Note: the PDK is modified. The flow below ran on ASAP7 with modified .lib files, in which the cells' delays, pin capacitances and power were randomly rescaled. The results are therefore not those of the original ASAP7. The other PDK files (.lef, .gds, wire RC) are unchanged.

<file path="config.mk">
export PLATFORM = asap7
export DESIGN_NAME = serial_word_collector
export DESIGN_NICKNAME = d
export VERILOG_FILES = /design/src/rtl/serial_word_collector.sv
export SDC_FILE = /design/constraint.sdc
export NUM_CORES = 1
export LEC_CHECK = 0
export BUFFER_PORTS_ARGS = -buffer_cell BUFx2_ASAP7_75t_R
export CORE_MARGIN = 1
export CORE_UTILIZATION = 58
export CORNER = TC
export DETAILED_ROUTE_END_ITERATION = 6
export PLACE_DENSITY = 0.85
export REMOVE_ABC_BUFFERS = 1
export SLEW_MARGIN = 15
export SYNTH_ARGS = -nofsm -noshare
export SYNTH_HDL_FRONTEND = slang
export SYNTH_SLANG_ARGS = --single-unit
export TC_NLDM_LIB_FILES = /design/modified/asap7sc7p5t_AO_RVT_TT_nldm_211120.lib /design/modified/asap7sc7p5t_INVBUF_RVT_TT_nldm_220122.lib /design/modified/asap7sc7p5t_OA_RVT_TT_nldm_211120.lib /design/modified/asap7sc7p5t_SIMPLE_RVT_TT_nldm_211120.lib /design/modified/asap7sc7p5t_SEQ_RVT_TT_nldm_220123.lib
</file>
<file path="constraint.sdc">
# times in ps, capacitances in fF
create_clock -name clk -period 420 [get_ports clk]
set_input_delay 105 -clock clk [delete_from_list [all_inputs] [get_ports clk]]
set_output_delay 105 -clock clk [all_outputs]
set_load 5 [all_outputs]
</file>
<file path="src/rtl/serial_word_collector.sv">
// Serial-in, parallel-out word assembler: collects WORD_LENGTH bits MSB- or
// LSB-first and hands the finished word downstream over a valid/ready handshake.
module serial_word_collector #(
  parameter int unsigned WORD_LENGTH = 8
) (
  input  logic                             clk,
  input  logic                             reset,
  input  logic                             clear,
  input  logic                             serialInput,
  input  logic                             bitValid,
  input  logic                             LoR,
  input  logic                             wordReady,
  output logic [WORD_LENGTH-1:0]           parallelOutput,
  output logic                             wordValid,
  output logic                             busy,
  output logic [$clog2(WORD_LENGTH):0]     bitCount,
  output logic                             overflow
);

  localparam int unsigned W     = WORD_LENGTH;
  localparam int unsigned CNT_W = $clog2(WORD_LENGTH) + 1;

  localparam logic [CNT_W-1:0] CNT_ZERO = CNT_W'(0);
  localparam logic [CNT_W-1:0] CNT_ONE  = CNT_W'(1);
  localparam logic [CNT_W-1:0] CNT_LAST = CNT_W'(WORD_LENGTH - 1);
  localparam logic [CNT_W-1:0] CNT_FULL = CNT_W'(WORD_LENGTH);

  typedef enum logic {
    COLLECT = 1'b0,
    FULL    = 1'b1
  } state_e;

  state_e           state_q, state_d;
  logic [W-1:0]     shift_q, shift_d;
  logic [CNT_W-1:0] cnt_q,   cnt_d;
  logic             dir_q,   dir_d;
  logic             ovf_q,   ovf_d;
  logic             valid_q, valid_d;
  logic             busy_q,  busy_d;

  // Register image of a word's first bit, placed at its entry position.
  logic [W-1:0] first_load;
  logic [W-1:0] shift_left;
  logic [W-1:0] shift_right;

  always_comb begin
    first_load = '0;
    if (LoR) begin
      first_load[W-1] = serialInput;
    end else begin
      first_load[0] = serialInput;
    end
    shift_left  = {shift_q[W-2:0], serialInput};
    shift_right = {serialInput, shift_q[W-1:1]};
  end

  // State register and all output registers.
  always_ff @(posedge clk or negedge reset) begin
    if (!reset) begin
      state_q <= COLLECT;
      shift_q <= '0;
      cnt_q   <= CNT_ZERO;
      dir_q   <= 1'b0;
      ovf_q   <= 1'b0;
      valid_q <= 1'b0;
      busy_q  <= 1'b0;
    end else begin
      state_q <= state_d;
      shift_q <= shift_d;
      cnt_q   <= cnt_d;
      dir_q   <= dir_d;
      ovf_q   <= ovf_d;
      valid_q <= valid_d;
      busy_q  <= busy_d;
    end
  end

  // Next-state and datapath update; clear overrides every other input.
  always_comb begin
    state_d = state_q;
    shift_d = shift_q;
    cnt_d   = cnt_q;
    dir_d   = dir_q;
    ovf_d   = ovf_q;

    if (clear) begin
      state_d = COLLECT;
      shift_d = '0;
      cnt_d   = CNT_ZERO;
      ovf_d   = 1'b0;
    end else begin
      unique case (state_q)
        COLLECT: begin
          if (bitValid) begin
            if (cnt_q == CNT_ZERO) begin
              dir_d   = LoR;
              shift_d = first_load;
              cnt_d   = CNT_ONE;
            end else begin
              shift_d = dir_q ? shift_right : shift_left;
              cnt_d   = cnt_q + CNT_ONE;
              if (cnt_q == CNT_LAST) begin
                cnt_d   = CNT_FULL;
                state_d = FULL;
              end
            end
          end
        end
        FULL: begin
          if (wordReady) begin
            state_d = COLLECT;
            cnt_d   = CNT_ZERO;
            // Zero-bubble: a bit on the accepting edge starts the next word.
            if (bitValid) begin
              dir_d   = LoR;
              shift_d = first_load;
              cnt_d   = CNT_ONE;
            end
          end else if (bitValid) begin
            ovf_d = 1'b1;
          end
        end
        default: begin
          state_d = COLLECT;
        end
      endcase
    end

    valid_d = (state_d == FULL);
    busy_d  = (state_d == COLLECT) && (cnt_d != CNT_ZERO);
  end

  assign parallelOutput = shift_q;
  assign wordValid      = valid_q;
  assign busy           = busy_q;
  assign bitCount       = cnt_q;
  assign overflow       = ovf_q;

endmodule

</file>
<file path="asap7_excerpts/config.mk">
# Some lines of asap7/config.mk
# A value set with ?= is a default, which the design's own settings replace.
export DONT_USE_CELLS          = *x1p*_ASAP7* *xp*_ASAP7*
export DONT_USE_CELLS          += SDF* ICG*
export IO_PLACER_H             ?= M4
export IO_PLACER_V             ?= M5
export PLACE_DENSITY ?= 0.60
export MIN_ROUTING_LAYER       ?= M2
export MIN_CLK_ROUTING_LAYER   ?= M4
export MAX_ROUTING_LAYER       ?= M7
</file>
<file path="asap7_excerpts/tech.lef">
# Some lines of asap7/lef/asap7_tech_1x_201209.lef
LAYER M2
  TYPE ROUTING ;
  DIRECTION HORIZONTAL ;
  WIDTH 0.018 ;
  PITCH 0.045 0.036 ;
END M2
LAYER M3
  TYPE ROUTING ;
  DIRECTION VERTICAL ;
  PITCH 0.036 ;
  WIDTH 0.018 ;
END M3
LAYER M4
  TYPE ROUTING ;
  DIRECTION HORIZONTAL ;
  PITCH 0.048 ;
  WIDTH 0.024 ;
END M4
LAYER M5
  TYPE ROUTING ;
  DIRECTION VERTICAL ;
  PITCH 0.048 ;
  WIDTH 0.024 ;
END M5
LAYER M6
  TYPE ROUTING ;
  DIRECTION HORIZONTAL ;
  PITCH 0.064 ;
  WIDTH 0.032 ;
END M6
LAYER M7
  TYPE ROUTING ;
  DIRECTION VERTICAL ;
  PITCH 0.064 ;
  WIDTH 0.032 ;
  TYPE ROUTING ;
  DIRECTION VERTICAL ;
END M7
# Some lines of asap7/lef/asap7sc7p5t_28_R_1x_220121a.lef
SITE asap7sc7p5t
  CLASS CORE ;
  SIZE 0.054 BY 0.270 ;
END asap7sc7p5t
</file>
<file path="asap7_excerpts/setRC.tcl">
# Some lines of asap7/setRC.tcl
# Resistance in kohm and capacitance in fF, per um of wire. Final timing uses extracted values instead.
set_layer_rc -layer M2 -resistance 4.62311E-02 -capacitance 1.84542E-01
set_layer_rc -layer M3 -resistance 3.63251E-02 -capacitance 1.53955E-01
set_layer_rc -layer M4 -resistance 2.03083E-02 -capacitance 1.89434E-01
set_layer_rc -layer M5 -resistance 1.93005E-02 -capacitance 1.71593E-01
set_layer_rc -layer M6 -resistance 1.18619E-02 -capacitance 1.76146E-01
set_layer_rc -layer M7 -resistance 1.25311E-02 -capacitance 1.47030E-01
set_wire_rc -signal -resistance 3.23151E-02 -capacitance 1.73323E-01
set_wire_rc -clock -resistance 5.13971E-02 -capacitance 1.44549E-01
</file>
<file path="asap7_excerpts/modified/cells.lib">
/* Modified .lib (not the original ASAP7 values) */
/* An excerpt, not the whole library; the values are the modified ones that the flow read. Cells:
   for some kinds of gate, the type with the most total area after synthesis of run 1. Some cells of
   the worst setup path after synthesis of run 1 are included. Some of that path's arcs have their
   delay table, with only the index points near the path's slews and loads. Of an arc's conditions,
   only those that set its delay on the path are kept. Further tables are examples, with their first
   few index points only. All files have the units and conditions of the first. Everything else is
   left out. */
/* /design/modified/asap7sc7p5t_AO_RVT_TT_nldm_211120.lib (modified) */
library (asap7sc7p5t_AO_RVT_TT_nldm_211120) {
  delay_model : table_lookup;
  capacitive_load_unit (1,ff);
  leakage_power_unit : "1pW";
  time_unit : "1ps";
  voltage_unit : "1V";
  nom_voltage : 0.7;
  lu_table_template (delay_template_7x7_x1) {
    variable_1 : input_net_transition;
    variable_2 : total_output_net_capacitance;
  }
  cell (AO21x1_ASAP7_75t_R) {
    area : 0.08748;
    leakage_power () {
      value : 139.533;
    }
    pin (Y) {
      direction : output;
      function : "(A1 * A2) + (B)";
    }
    pin (A1) {
      direction : input;
      capacitance : 0.606067;
      rise_capacitance : 0.606067;
      fall_capacitance : 0.596752;
    }
    pin (A2) {
      direction : input;
      capacitance : 0.621322;
      rise_capacitance : 0.621322;
      fall_capacitance : 0.620875;
    }
    pin (B) {
      direction : input;
      capacitance : 0.622103;
      rise_capacitance : 0.615316;
      fall_capacitance : 0.622103;
    }
  }
  cell (AO22x1_ASAP7_75t_R) {
    area : 0.13122;
    pin (Y) {
      direction : output;
      function : "(A1 * A2) + (B1 * B2)";
      timing () {
        related_pin : "B1";
        timing_sense : positive_unate;
        timing_type : combinational;
        when : "(!A1 * A2 * B2)";
        cell_fall (delay_template_7x7_x1) {
          index_1 ("10, 20");
          index_2 ("0.72, 1.44");
          values ( \
            "20.6445, 23.2585", \
            "23.2669, 25.8832" \
          );
        }
      }
    }
    pin (A1) {
      direction : input;
      capacitance : 0.406882;
      rise_capacitance : 0.406882;
      fall_capacitance : 0.406282;
    }
    pin (A2) {
      direction : input;
      capacitance : 0.445348;
      rise_capacitance : 0.440642;
      fall_capacitance : 0.445348;
    }
    pin (B1) {
      direction : input;
      capacitance : 0.432656;
      rise_capacitance : 0.432656;
      fall_capacitance : 0.426832;
    }
    pin (B2) {
      direction : input;
      capacitance : 0.461552;
      rise_capacitance : 0.461552;
      fall_capacitance : 0.461331;
    }
  }
}
/* /design/modified/asap7sc7p5t_INVBUF_RVT_TT_nldm_220122.lib (modified) */
library (asap7sc7p5t_INVBUF_RVT_TT_nldm_211120) {
  lu_table_template (delay_template_7x7_x1) {
    variable_1 : input_net_transition;
    variable_2 : total_output_net_capacitance;
  }
  power_lut_template (power_template_7x7_x1) {
    variable_1 : input_transition_time;
    variable_2 : total_output_net_capacitance;
  }
  cell (BUFx12f_ASAP7_75t_R) {
    area : 0.26244;
    leakage_power () {
      value : 1064.11;
    }
    pin (Y) {
      direction : output;
      function : "A";
      timing () {
        related_pin : "A";
        timing_sense : positive_unate;
        timing_type : combinational;
        cell_rise (delay_template_7x7_x1) {
          index_1 ("5, 10");
          index_2 ("5.76, 11.52, 23.04");
          values ( \
            "15.9455, 18.664, 23.3855", \
            "17.809, 20.5244, 25.2509" \
          );
        }
      }
    }
    pin (A) {
      direction : input;
      capacitance : 2.7646;
      rise_capacitance : 2.7646;
      fall_capacitance : 2.76286;
    }
  }
  cell (INVx1_ASAP7_75t_R) {
    area : 0.04374;
    leakage_power () {
      value : 110.503;
    }
    pin (Y) {
      direction : output;
      function : "!A";
      timing () {
        related_pin : "A";
        timing_sense : negative_unate;
        timing_type : combinational;
        cell_fall (delay_template_7x7_x1) {
          index_1 ("5, 10");
          index_2 ("5.76, 11.52");
          values ( \
            "23.0964, 42.3769", \
            "24.8737, 44.0438" \
          );
        }
      }
      internal_power () {
        related_pin : "A";
        rise_power (power_template_7x7_x1) {
          index_1 ("5, 10, 20");
          index_2 ("0.72, 1.44, 2.88");
          values ( \
            "0.178717, 0.183393, 0.186552", \
            "0.170868, 0.17528, 0.176631", \
            "0.168117, 0.170905, 0.176449" \
          );
        }
      }
    }
    pin (A) {
      direction : input;
      capacitance : 0.843102;
      rise_capacitance : 0.843102;
      fall_capacitance : 0.84272;
    }
  }
}
/* /design/modified/asap7sc7p5t_OA_RVT_TT_nldm_211120.lib (modified) */
library (asap7sc7p5t_OA_RVT_TT_nldm_211120) {
  lu_table_template (delay_template_7x7_x1) {
    variable_1 : input_net_transition;
    variable_2 : total_output_net_capacitance;
  }
  power_lut_template (power_template_7x7_x1) {
    variable_1 : input_transition_time;
    variable_2 : total_output_net_capacitance;
  }
  cell (OA211x2_ASAP7_75t_R) {
    area : 0.11664;
    pin (Y) {
      direction : output;
      function : "(A1 * B * C) + (A2 * B * C)";
      timing () {
        related_pin : "B";
        timing_sense : positive_unate;
        timing_type : combinational;
        when : "(A1 * A2 * C)";
        cell_fall (delay_template_7x7_x1) {
          index_1 ("20, 40, 80");
          index_2 ("1.44, 2.88");
          values ( \
            "33.7141, 37.0936", \
            "40.0914, 43.4262", \
            "51.7924, 55.2197" \
          );
        }
      }
    }
    pin (A1) {
      direction : input;
      capacitance : 0.658924;
      rise_capacitance : 0.652216;
      fall_capacitance : 0.658924;
    }
    pin (A2) {
      direction : input;
      capacitance : 0.697826;
      rise_capacitance : 0.697479;
      fall_capacitance : 0.697826;
    }
    pin (B) {
      direction : input;
      capacitance : 0.531646;
      rise_capacitance : 0.531646;
      fall_capacitance : 0.523191;
    }
    pin (C) {
      direction : input;
      capacitance : 0.546013;
      rise_capacitance : 0.546013;
      fall_capacitance : 0.534406;
    }
  }
  cell (OA222x2_ASAP7_75t_R) {
    area : 0.17496;
    leakage_power () {
      value : 256.469;
    }
    pin (Y) {
      direction : output;
      function : "(A1 * B1 * C1) + (A1 * B1 * C2) + (A1 * B2 * C1) + (A1 * B2 * C2) + (A2 * B1 * C1) + (A2 * B1 * C2) + (A2 * B2 * C1) + (A2 * B2 * C2)";
      internal_power () {
        related_pin : "C2";
        when : "(!A1 * A2 * !B1 * B2 * !C1)";
        rise_power (power_template_7x7_x1) {
          index_1 ("5, 10, 20");
          index_2 ("1.44, 2.88, 5.76");
          values ( \
            "0.135947, 0.13884, 0.143138", \
            "0.135751, 0.137884, 0.142573", \
            "0.132957, 0.13548, 0.140419" \
          );
        }
      }
    }
    pin (A1) {
      direction : input;
      capacitance : 0.795246;
      rise_capacitance : 0.795087;
      fall_capacitance : 0.795246;
    }
    pin (A2) {
      direction : input;
      capacitance : 0.73633;
      rise_capacitance : 0.727142;
      fall_capacitance : 0.73633;
    }
    pin (B1) {
      direction : input;
      capacitance : 0.735206;
      rise_capacitance : 0.735206;
      fall_capacitance : 0.726501;
    }
    pin (B2) {
      direction : input;
      capacitance : 0.673531;
      rise_capacitance : 0.67228;
      fall_capacitance : 0.673531;
    }
    pin (C1) {
      direction : input;
      capacitance : 0.740451;
      rise_capacitance : 0.740451;
      fall_capacitance : 0.730658;
    }
    pin (C2) {
      direction : input;
      capacitance : 0.695502;
      rise_capacitance : 0.695502;
      fall_capacitance : 0.694999;
    }
  }
  cell (OA31x2_ASAP7_75t_R) {
    area : 0.2187;
    pin (Y) {
      direction : output;
      function : "(A1 * B1) + (A2 * B1) + (A3 * B1)";
      timing () {
        related_pin : "A3";
        timing_sense : positive_unate;
        timing_type : combinational;
        cell_fall (delay_template_7x7_x1) {
          index_1 ("10, 20");
          index_2 ("1.44, 2.88");
          values ( \
            "20.9373, 23.9177", \
            "23.3274, 26.2938" \
          );
        }
      }
    }
    pin (A1) {
      direction : input;
      capacitance : 1.19037;
      rise_capacitance : 1.16851;
      fall_capacitance : 1.19037;
    }
    pin (A2) {
      direction : input;
      capacitance : 1.19653;
      rise_capacitance : 1.17686;
      fall_capacitance : 1.19653;
    }
    pin (A3) {
      direction : input;
      capacitance : 1.43591;
      rise_capacitance : 1.43591;
      fall_capacitance : 1.43393;
    }
    pin (B1) {
      direction : input;
      capacitance : 0.67743;
      rise_capacitance : 0.67743;
      fall_capacitance : 0.666966;
    }
  }
}
/* /design/modified/asap7sc7p5t_SIMPLE_RVT_TT_nldm_211120.lib (modified) */
library (asap7sc7p5t_SIMPLE_RVT_TT_nldm_211120) {
  lu_table_template (delay_template_7x7_x1) {
    variable_1 : input_net_transition;
    variable_2 : total_output_net_capacitance;
  }
  cell (AND2x2_ASAP7_75t_R) {
    area : 0.08748;
    leakage_power () {
      value : 203.709;
    }
    pin (Y) {
      direction : output;
      function : "(A * B)";
      timing () {
        related_pin : "A";
        timing_sense : positive_unate;
        timing_type : combinational;
        cell_rise (delay_template_7x7_x1) {
          index_1 ("5, 10, 20");
          index_2 ("1.44, 2.88, 5.76");
          values ( \
            "18.0519, 21.3806, 27.164", \
            "19.1771, 22.4958, 28.3015", \
            "21.3217, 24.6347, 30.4256" \
          );
        }
      }
    }
    pin (A) {
      direction : input;
      capacitance : 0.599324;
      rise_capacitance : 0.599324;
      fall_capacitance : 0.582928;
    }
    pin (B) {
      direction : input;
      capacitance : 0.652639;
      rise_capacitance : 0.652271;
      fall_capacitance : 0.652639;
    }
  }
  cell (NAND2x1_ASAP7_75t_R) {
    area : 0.08748;
    leakage_power () {
      value : 102.184;
    }
    pin (Y) {
      direction : output;
      function : "(!A) + (!B)";
      timing () {
        related_pin : "A";
        timing_sense : negative_unate;
        timing_type : combinational;
        cell_rise (delay_template_7x7_x1) {
          index_1 ("5, 10, 20");
          index_2 ("0.72, 1.44");
          values ( \
            "8.19791, 10.5396", \
            "9.55307, 11.9717", \
            "12.4431, 14.8161" \
          );
        }
      }
    }
    pin (A) {
      direction : input;
      capacitance : 1.34665;
      rise_capacitance : 1.34665;
      fall_capacitance : 1.2974;
    }
    pin (B) {
      direction : input;
      capacitance : 1.34685;
      rise_capacitance : 1.34483;
      fall_capacitance : 1.34685;
    }
  }
  cell (NOR2x1_ASAP7_75t_R) {
    area : 0.08748;
    leakage_power () {
      value : 137.866;
    }
    pin (Y) {
      direction : output;
      function : "(!A * !B)";
      timing () {
        related_pin : "A";
        timing_sense : negative_unate;
        timing_type : combinational;
        cell_rise (delay_template_7x7_x1) {
          index_1 ("5, 10");
          index_2 ("0.72, 1.44, 2.88");
          values ( \
            "8.83134, 11.501, 16.7604", \
            "10.2621, 12.9529, 18.2395" \
          );
        }
      }
    }
    pin (A) {
      direction : input;
      capacitance : 1.09148;
      rise_capacitance : 1.05048;
      fall_capacitance : 1.09148;
    }
    pin (B) {
      direction : input;
      capacitance : 1.10873;
      rise_capacitance : 1.10873;
      fall_capacitance : 1.10603;
    }
  }
  cell (OR2x2_ASAP7_75t_R) {
    area : 0.08748;
    pin (Y) {
      direction : output;
      function : "(A) + (B)";
      timing () {
        related_pin : "B";
        timing_sense : positive_unate;
        timing_type : combinational;
        cell_fall (delay_template_7x7_x1) {
          index_1 ("10, 20, 40");
          index_2 ("1.44, 2.88");
          values ( \
            "28.6775, 32.7518", \
            "32.5128, 36.5879", \
            "39.5867, 43.7229" \
          );
        }
      }
    }
    pin (A) {
      direction : input;
      capacitance : 0.50165;
      rise_capacitance : 0.490503;
      fall_capacitance : 0.50165;
    }
    pin (B) {
      direction : input;
      capacitance : 0.515556;
      rise_capacitance : 0.515556;
      fall_capacitance : 0.514363;
    }
  }
  cell (OR4x1_ASAP7_75t_R) {
    area : 0.10206;
    leakage_power () {
      value : 111.922;
    }
    pin (Y) {
      direction : output;
      function : "(A) + (B) + (C) + (D)";
    }
    pin (A) {
      direction : input;
      capacitance : 0.590213;
      rise_capacitance : 0.590213;
      fall_capacitance : 0.586573;
    }
    pin (B) {
      direction : input;
      capacitance : 0.546336;
      rise_capacitance : 0.535663;
      fall_capacitance : 0.546336;
    }
    pin (C) {
      direction : input;
      capacitance : 0.542299;
      rise_capacitance : 0.531659;
      fall_capacitance : 0.542299;
    }
    pin (D) {
      direction : input;
      capacitance : 0.56156;
      rise_capacitance : 0.549244;
      fall_capacitance : 0.56156;
    }
  }
  cell (TIEHIx1_ASAP7_75t_R) {
    area : 0.04374;
    leakage_power () {
      value : 1.68352;
    }
    pin (H) {
      direction : output;
      function : "1";
    }
  }
}
/* /design/modified/asap7sc7p5t_SEQ_RVT_TT_nldm_220123.lib (modified) */
library (asap7sc7p5t_SEQ_RVT_TT_nldm_220123) {
  lu_table_template (delay_template_7x7) {
    variable_1 : input_net_transition;
    variable_2 : total_output_net_capacitance;
  }
  power_lut_template (passive_power_template_7x1) {
    variable_1 : input_transition_time;
  }
  cell (DFFASRHQNx1_ASAP7_75t_R) {
    area : 0.37908;
    leakage_power () {
      value : 314.525;
    }
    pin (QN) {
      direction : output;
      function : "IQN";
      timing () {
        related_pin : "CLK";
        timing_sense : non_unate;
        timing_type : rising_edge;
        cell_rise (delay_template_7x7) {
          index_1 ("5, 10, 20");
          index_2 ("0.72, 1.44, 2.88");
          values ( \
            "39.4902, 43.4839, 50.0512", \
            "40.8182, 44.8106, 51.3824", \
            "43.4019, 47.4076, 53.9723" \
          );
        }
      }
    }
    pin (CLK) {
      direction : input;
      capacitance : 0.453641;
      rise_capacitance : 0.453641;
      fall_capacitance : 0.451874;
      internal_power () {
        when : "(!D * !RESETN * !SETN * !QN)";
        rise_power (passive_power_template_7x1) {
          index_1 ("5, 10");
          values ( \
            "0.397851, 0.393521" \
          );
        }
      }
    }
    pin (D) {
      direction : input;
      capacitance : 0.550445;
      rise_capacitance : 0.550445;
      fall_capacitance : 0.54758;
    }
    pin (RESETN) {
      direction : input;
      capacitance : 0.724994;
      rise_capacitance : 0.724994;
      fall_capacitance : 0.722578;
    }
    pin (SETN) {
      direction : input;
      capacitance : 1.05786;
      rise_capacitance : 1.0557;
      fall_capacitance : 1.05786;
    }
    ff (IQN,IQNN) {
      clear : "!SETN";
      clocked_on : "CLK";
      next_state : "!D";
      preset : "!RESETN";
    }
  }
}
</file>
# results with the modified .lib
== Word level (Yosys, flattened, before mapping) ==
Cells that the tools add are included.
Operators by class
  bitwise gates (word level): 3
  reductions and logical operators: 8
  equality and inequality tests: 9
  add/sub/neg operators: 1
  muxes and demuxes: 31
Operator list (count)
  8-bit 2-to-1 mux: 6
  4-bit 2-to-1 mux: 5
  1-bit 2-to-1 mux: 16
  8-bit case mux with 2 select lines: 1
  2-bit inequality test, second input constant: 5
  3-bit inequality test, second input constant: 3
  4-bit case mux with 2 select lines: 1
  3-bit AND reduction: 2
  5-bit AND reduction: 1
  4-bit by 1-bit adder with 4-bit output, second input constant: 1
  4-bit by 3-bit equality test with 1-bit output, second input constant: 1
  4-bit logical NOT: 1
  1-bit case mux with 2 select lines: 2
  2-bit nonzero test: 2
  4-bit nonzero test: 1
  1-bit inverter: 3
  1-bit logical AND: 1
Storage, ports and cells
  input bits: 7
  word-level logic and storage cells: 58
  register bits after elaboration: 16

== Depth between registers and ports, before layout ==
Gate-level depths: netlist of run 1.
  word-level depth: 8
  gate-level depth with buffers: 7
  mapped depth without buffers: 5

== Worst setup path after synthesis of run 1 ==
OpenSTA, ideal clock, no wires.
  path type: input to register
  start point: input port clear
  end point: register busy_q (netlist: busy)
  data required time: 413.5 ps
  setup time: 6.5 ps
  arrival: 242.9 ps
  path buffers: 0
  path slack: 170.6 ps
  cell stages on the path: 5
  path through: INVx1 OA211x2 AO22x1 OR2x2 OA31x2
Between the ends
  cells in the longest elaborated chain, start to end: 3
RTL lines
  start: declaration: line 8  | input logic clear,
  4-bit 2-to-1 mux: line 86  | if (clear) begin
  named net cnt_d[0]: line 35  | logic [CNT_W-1:0] cnt_q, cnt_d;
  4-bit nonzero test: line 130  | busy_d = (state_d == COLLECT) && (cnt_d != CNT_ZERO);
  1-bit logical AND: line 130
  named net busy_d: line 39  | logic busy_q, busy_d;
  end signal: assignment: line 74  | busy_q <= busy_d;
  end: declaration: line 39
The timed path passes the listed nets, and every way through them passes these cells.
A chain may end at the register's enable or synchronous reset.

== Worst setup path in the final report of run 1 ==
  start point: register valid_q (netlist: wordValid)
  end point: output port wordValid
RTL lines
  start: declaration: line 38  | logic valid_q, valid_d;
  start signal: assignment: line 73  | valid_q <= valid_d;
  end: declaration: line 14  | output logic wordValid,
No word-level cell between the ends.

== The excerpt's cells in the synthesized netlist of run 1 ==
Instances and area
  DFFASRHQNx1: count 16, area of all instances 6.065 um^2
  OA222x2: count 7, area of all instances 1.225 um^2
  INVx1: count 19, area of all instances 0.831 um^2
  OA31x2: count 2, area of all instances 0.437 um^2
  AND2x2: count 4, area of all instances 0.350 um^2
  AO21x1: count 4, area of all instances 0.350 um^2
  NAND2x1: count 4, area of all instances 0.350 um^2
  OA211x2: count 3, area of all instances 0.350 um^2
  OR4x1: count 3, area of all instances 0.306 um^2
  BUFx12f: count 1, area of all instances 0.262 um^2
  NOR2x1: count 3, area of all instances 0.262 um^2
  AO22x1: count 1, area of all instances 0.131 um^2
  OR2x2: count 1, area of all instances 0.087 um^2
  TIEHIx1: count 1, area of all instances 0.044 um^2
  other types (11): count 23, area of all instances 2.274 um^2
  total: count 92, area of all instances 13.326 um^2

== Worst setup path after synthesis of run 1, arc by arc ==
OpenSTA, ideal clock, no wires.
Start of the path
  path type: input to register
  arrival at the input port: 105.0 ps
Arc by arc
  INVx1: timing arc A to Y, transitions rise to fall, input transition 0.0 ps, load capacitance 7.16 fF, arc delay 26.0 ps, arrival at the output 131.0 ps
  OA211x2: timing arc B to Y, transitions fall to fall, input transition 50.9 ps, load capacitance 0.43 fF, arc delay 40.9 ps, arrival at the output 172.0 ps
  AO22x1: timing arc B1 to Y, transitions fall to fall, input transition 10.5 ps, load capacitance 1.06 fF, arc delay 22.0 ps, arrival at the output 194.0 ps
  OR2x2: timing arc B to Y, transitions fall to fall, input transition 10.9 ps, load capacitance 1.43 fF, arc delay 29.0 ps, arrival at the output 223.0 ps
  OA31x2: timing arc A3 to Y, transitions fall to fall, input transition 13.3 ps, load capacitance 0.55 fF, arc delay 19.9 ps, arrival at the output 242.9 ps
End of the path
  arrival: 242.9 ps
  data required time: 413.5 ps
  path slack: 170.6 ps

# results with the modified .lib
==> metrics.txt, run 1 <==
status complete, no violations; endpoints failing setup 0; num ports 22; internal power 0.06079 mW; Reg2Reg Setup Slack between 100 and 150 ps; grt M4 use 0.02669; power per cell area 5392 nW/um^2; GRT Total Usage 0.06927; Critical Path RT between 300 and 400 ps; Via Count approximately 980; Comb pwr share 0.224; DRC viols 0; post-route minimum period ~300 ps; Die Span X 6.793 um; hold depth 2; post-CTS sizing 0; Reg2Reg Depth 5; CP Data Arrival Time about 190 ps; cell count after synthesis just over 90; chip height 6.793 um; R2R Path Start wordValid$_DFF_PN0_; crit start category flip-flop; final worst path period share 0.7034; IO buf count 21; worst-margin pin slew slightly above 100 ps; Post-CTS Setup Inserts 0; leakage power 16.15 nW; sum of buffers and inverters on the critical path 2; Max Cap Viol 0; hold_buf cts 0; First-pass DRT Iterations 2; Synth top area share 0.4551; Final Instance Area 16.29 um^2; Max IR drop VDD 2377 uV; Primary FF master, synth DFFASRHQNx1; first-pass GRT wire length just under 400 um; core area 21.81 um^2; worst hold path endpoint parallelOutput[0]$_DFFE_PN0P_; M2 Track Usage GR 0.1473; Distinct cells, synth 25; DP HPWL approximately 190 um; Psw 0.02702 mW; Synth top cells by count INVx1 (19), DFFASRHQNx1 (16), INVx2 (7), OA222x2 (7); Final Power 0.08782 mW; Nets 137; Area Overhead vs Synth 22.21%; Yosys reg bits 16; Worst Skew 3.466 ps; Critical Path Slowest Stage Cell DFFASRHQNx1; root buffer selected by CTS BUFx2; Site Rows 17; Initial Util 0.6109; Util after Layout 0.7467; Async S/R FF share, synth 1.000; vias per cell 6.025; YS warnings 1; H-tree lvl count 1; Slew Limit Fails 0; total CTS buffers 3; count leader, synth INVx1; vias in the first global route 915; Final Hold Vio Count 0; fillcell total 113; largest net degree at the start of global routing 17; fin cells 162; critical path's largest stage delay between 80 and 90 ps; crit-path cells INVx8 -> BUFx2; cell area after synthesis 13.33 um^2; part of the power in registers 0.515; Worst slew margin 0.6836; post-route setup TNS 0 ps; Worst-path clk slew 28 ps; FF-to-FF End parallelOutput[5]$_DFFE_PN0P_; GRT Max-Usage Layer M2; M3 usage 0.1396; Post-Place Cells between 150 and 200; post-DR wirelength/cell around 1.5 um; area leader, netlist DFFASRHQNx1; Top delay family on crit path flip-flops; CP Capture Type primary output; Initial DRC Count 13; Area contributors post-synth DFFASRHQNx1 (46%), OA222x2 (9.2%), INVx1 (6.2%); drt total wl roughly 240 um; critical path fanouts, max 8; die area 46.14 um^2; Cell Area, Placed 16.07 um^2; CP Class flip-flop to primary output; RSZ-0062 raised after global routing false; maximum clock insertion buffer count 2; CTS sink count 16; worst skew pair latency between 40 and 50 ps; Net Sw Frac 0.3076; CTS tree done; Clock power frac 0.261; number of routed nets with antenna violations 0; Overflow after GRT 0; Seq/Total Area, Yosys 0.4551; ant diodes 0; share of cells above drive strength 1 0.4063; Max Clk Rate about 3400 MHz; Mapped Avg Cell Area 0.1448 um^2; Worst Hold Launch parallelOutput[0]$_DFFE_PN0P_; hold crit path type flip-flop to flip-flop; Final Wtd Congestion 0.4796
==> cells in the final DEF, fill, tap and decap left out, types with 2 or more instances in the layout <==
cell         instances
OA211x2              3
OA31x2               2
NOR2x1               3
BUFx2               24
TIEHIx1             16
OA222x2              7
OAI21x1              3
OR4x1                3
INVx1               19
NAND2x1              4
AO21x1               4
DFFASRHQNx1         16
AND4x1               3
INVx2                7
AND2x2               4
OA21x2               2
==> worst register-to-register path: stages, from the launching register on <==
cell and delay, ps:
DFFASRHQNx1 90, INVx8 20, OR2x6 39, OR4x1 75, OA222x2 41, INVx2 8
==> through the flow <==
| stage | setup WS [ps] | hold WS, ps |
|---|---|---|
| floorplan | 147.3 | 61.98 |
| global placement | 129.4 | 64.09 |
| detailed placement | 126.5 | 64.84 |
| CTS | 124.9 | 63.67 |
| global route | 119.9 | 65.80 |
| finish | 124.6 | 63.98 |
==> registers in the layout, indices dropped and copies added (netlist names) <==
signal,count
parallelOutput,8
dir_q,1
bitCount,4
wordValid,1
busy,1
overflow,1
==> cell type report <==
class / instances / area (um^2) / share of cell area
tie: 16 / 0.6998 / 0.04297
tap: 34 / 0.9914 / 0.06088
clock buffer: 3 / 0.2187 / 0.01343
sequential: 16 / 6.065 / 0.3724
timing repair buffer: 21 / 1.531 / 0.09400
inverter: 27 / 1.385 / 0.08505
multi-input combinational: 45 / 5.395 / 0.3312
==> cell families after synthesis <==
family | share of synthesized area
buf+inv | 0.1368
compound gates | 0.2396
simple gates | 0.1652
flops | 0.4551
other cells | 0.003282
==> worst max-delay path by stage <==
stage / end / slack (ps) / from / depth (start not counted)
finish: wordValid / 125 / wordValid$_DFF_PN0_ / 2
global route: wordValid / 120 / wordValid$_DFF_PN0_ / 2
CTS: wordValid / 125 / wordValid$_DFF_PN0_ / 2
detailed placement: parallelOutput[5]$_DFFE_PN0P_ / 127 / bitValid / 5
global placement: parallelOutput[5]$_DFFE_PN0P_ / 129 / bitValid / 5
floorplan: parallelOutput[1]$_DFFE_PN0P_ / 147 / wordValid$_DFF_PN0_ / 5
==> power groups by stage <==
stage          sequential [mW]  combinational [mW]  clock [mW]
2_1_floorplan           0.0463              0.0142           0
3_3_place_gp            0.0465              0.0193           0
3_5_place_dp            0.0465              0.0196           0
4_1_cts                 0.0452              0.0197      0.0232
5_1_grt                 0.0453              0.0205      0.0244
6_report                0.0452              0.0197      0.0229
==> per-layer routing <==
layer	vias up	routed length, um	share of wire
M6	0	0	0
M1	369	-	-
M4	15	27	0.11
M2	519	80	0.34
M7	-	0	0
M3	73	119	0.50
M5	0	11	0.046
(Power assumes the default switching activity.)
==> run 2: changes to the inputs <==
--- a/config.mk
+++ b/config.mk
@@ -7,10 +7,10 @@
 export LEC_CHECK = 0
 export BUFFER_PORTS_ARGS = -buffer_cell BUFx2_ASAP7_75t_R
 export CORE_MARGIN = 1
-export CORE_UTILIZATION = 58
+export CORE_UTILIZATION = 54
 export CORNER = TC
 export DETAILED_ROUTE_END_ITERATION = 6
-export PLACE_DENSITY = 0.85
+export PLACE_DENSITY = 0.8
 export REMOVE_ABC_BUFFERS = 1
 export SLEW_MARGIN = 15
 export SYNTH_ARGS = -nofsm -noshare
==> constraint.sdc (replaced) <==
# times in ps, capacitances in fF
create_clock -name clk -period 272 [get_ports clk]
set_input_delay 68 -clock clk [delete_from_list [all_inputs] [get_ports clk]]
set_output_delay 68 -clock clk [all_outputs]
set_load 5 [all_outputs]
# results with the modified .lib
==> metrics.txt, run 2 (same netlist as run 1, synthesis figures left out) <==
status complete, no violations; post-route M2 wirelength 95 um (+19%); crit-path cells BUFx3 -> OAI21x1 -> OR4x1 -> OA222x2 -> INVx2; commonest non-fill, non-tap cell in the layout BUFx2; Via Count 973 (-0.31%); fin cells 170 (+4.9%); CTS sink count 16 (unchanged); Initial Util 0.5580 (-0.05295); part of the power in registers 0.503 (-0.012); post-DR wirelength/cell 1.453 um (-1.1%); CP Data Arrival Time 294 ps (+104 ps); WP depth 5 (+3); max layer used M5; Psw 0.04205 mW (+56%); Initial DRC Count 14 (+1); DP HPWL 199.9 um (+7.9%); chip height 6.967 um (+2.6%); Critical Path RT 305 ps (-10 ps); share of cells above drive strength 1 0.4328 (+0.02659); worst setup path startpoint wordValid$_DFF_PN0_; M4 WL 12 um (-56%); number of routed nets with antenna violations 0 (unchanged); IO buf count 21 (unchanged); maximum clock insertion buffer count 2 (unchanged); drt total wl 247 um (+3.8%); Worst-path clk slew 28 ps (about the same); max FFs per register 8 (unchanged); RSZ-0062 raised after global routing false; final worst path period share 0.9597; Die Span X 6.967 um (+2.6%); DRC viols 0 (unchanged); leakage power 17.29 nW (+7.1%); Max Clk Rate 3831 MHz; Final Wtd Congestion 0.5168 (+7.8%); Final Hold Vio Count 0 (unchanged); Comb pwr share 0.241 (+0.017); vias per cell 5.724 (-5.0%); die area 48.54 um^2 (+5.2%); post-route minimum period 261.0 ps; first-pass GRT wire length 408 um (+3.0%); worst skew pair latency 46 ps (about the same); Max Cap Viol 0 (unchanged); power per cell area 8162 nW/um^2 (+51%); critical path endpoint parallelOutput[2]$_DFFE_PN0P_; Worst slew margin 0.7668 (+0.08329); internal power 0.09562 mW (+57%); CP Class flip-flop to flip-flop; worst-margin pin slew 74.61 ps (-26.65 ps); Top delay family on crit path simple AND/OR/NAND/NOR gates; R2R Path Start wordValid$_DFF_PN0_; Site Rows 18 (+1); critical path fanouts, max 7 (-1); hold_buf cts 0 (unchanged); multi-input logic area 5.395 um^2 (unchanged); fillcell total 139 (+23%); Overflow after GRT 0 (unchanged); crit start category flip-flop; CP Capture Type flip-flop; Slew Limit Fails 0 (unchanged); sum of buffers and inverters on the critical path 2 (unchanged); Max IR drop VDD 3430 uV (+44%); Reg2Reg Depth 5 (unchanged); GRT Total Usage 0.06516 (-0.004110); M3 Wirelength 132 um (+11%); num ports 22 (unchanged); Nets 143 (+4.4%); Post-CTS Setup Inserts 0 (unchanged); Post-Place Cells 167 (+5.0%); Area Overhead vs Synth 26.59%; CTS tree done; total CTS buffers 3 (unchanged); register area 6.065 um^2 (unchanged); root buffer selected by CTS BUFx2; Worst Skew 3.296 ps (-0.1700 ps); FF-to-FF End parallelOutput[2]$_DFFE_PN0P_; hold crit path type input port to asynchronous set/reset pin; critical path's largest stage delay 74 ps (-14 ps); Critical Path Slowest Stage Cell OR4x1; core area 23.88 um^2 (+9.5%); largest net degree at the start of global routing 17 (unchanged); post-CTS sizing 0 (unchanged); Util after Layout 0.7063 (-0.04031); vias in the first global route 950 (+3.8%); H-tree lvl count 1 (unchanged); Reg2Reg Setup Slack 11 ps (-124 ps); First-pass DRT Iterations 3 (+1); endpoints failing setup 0 (unchanged); most frequent cells in the layout BUFx2 (24), INVx1 (19), DFFASRHQNx1 (16), TIEHIx1 (16); ant diodes 0 (unchanged); Net Sw Frac 0.3054 (-0.002201); Clock power frac 0.256 (-0.005)
[run 2: cell count changes in the layout (fill, tap and decap cells not counted)]
cell and delta:
BUFx3 +6
[run 2: metal layers]
layer	global-route usage	up-vias
M1	-	381
M2	0.1422	537
M3	0.1349	40
M4	0.01786	15
M5	0.02261	0
M6	0	0
M7	0	-
[run 2: cell type report]
type | count | share of cell area
sequential | 16 | 0.3595
multi-input combinational | 45 | 0.3198
timing repair buffer | 27 | 0.1219
inverter | 27 | 0.08211
tap | 36 | 0.06223
tie | 16 | 0.04149
clock buffer | 3 | 0.01296
[run 2: worst min path at each step]
| stage | from | endpoint | slack [ps] | cells past startpoint |
|---|---|---|---|---|
| global placement | dir_q$_DFFE_PN0P_ | dir_q$_DFFE_PN0P_ | 65 | 2 |
| CTS | reset | parallelOutput[2]$_DFFE_PN0P_ | 33 | 1 |
| global route | reset | parallelOutput[5]$_DFFE_PN0P_ | 35 | 1 |
| detailed placement | dir_q$_DFFE_PN0P_ | dir_q$_DFFE_PN0P_ | 66 | 2 |
| floorplan | reset | bitCount[0]$_DFF_PN0_ | 52 | 0 |
| finish | reset | parallelOutput[2]$_DFFE_PN0P_ | 33 | 1 |
[run 2: power groups by stage]
stage / Combinational [mW] / Clock [mW] / Sequential (mW)
2_1_floorplan: 0.0218 / 0 / 0.0715
3_3_place_gp: 0.0325 / 0 / 0.0713
3_5_place_dp: 0.0328 / 0 / 0.0714
4_1_cts: 0.0330 / 0.0359 / 0.0693
5_1_grt: 0.0345 / 0.0373 / 0.0695
6_report: 0.0332 / 0.0352 / 0.0693
[run 2: per-stage QoR]
step / worst slack, ps / TNS, ps / hold WS [ps] / power [mW] / area, um^2
2_1_floorplan: -0.6662 / -3.331 / 51.71 / 0.09334 / 13.54
3_5_place_dp: 18.74 / 0 / 65.93 / 0.1042 / 16.65
6_report: 10.97 / 0 / 32.93 / 0.1377 / 16.87
3_3_place_gp: 20.34 / 0 / 65.15 / 0.1039 / 16.65
5_1_grt: 5.747 / 0 / 34.70 / 0.1413 / 16.87
4_1_cts: 13.81 / 0 / 33.08 / 0.1382 / 16.87
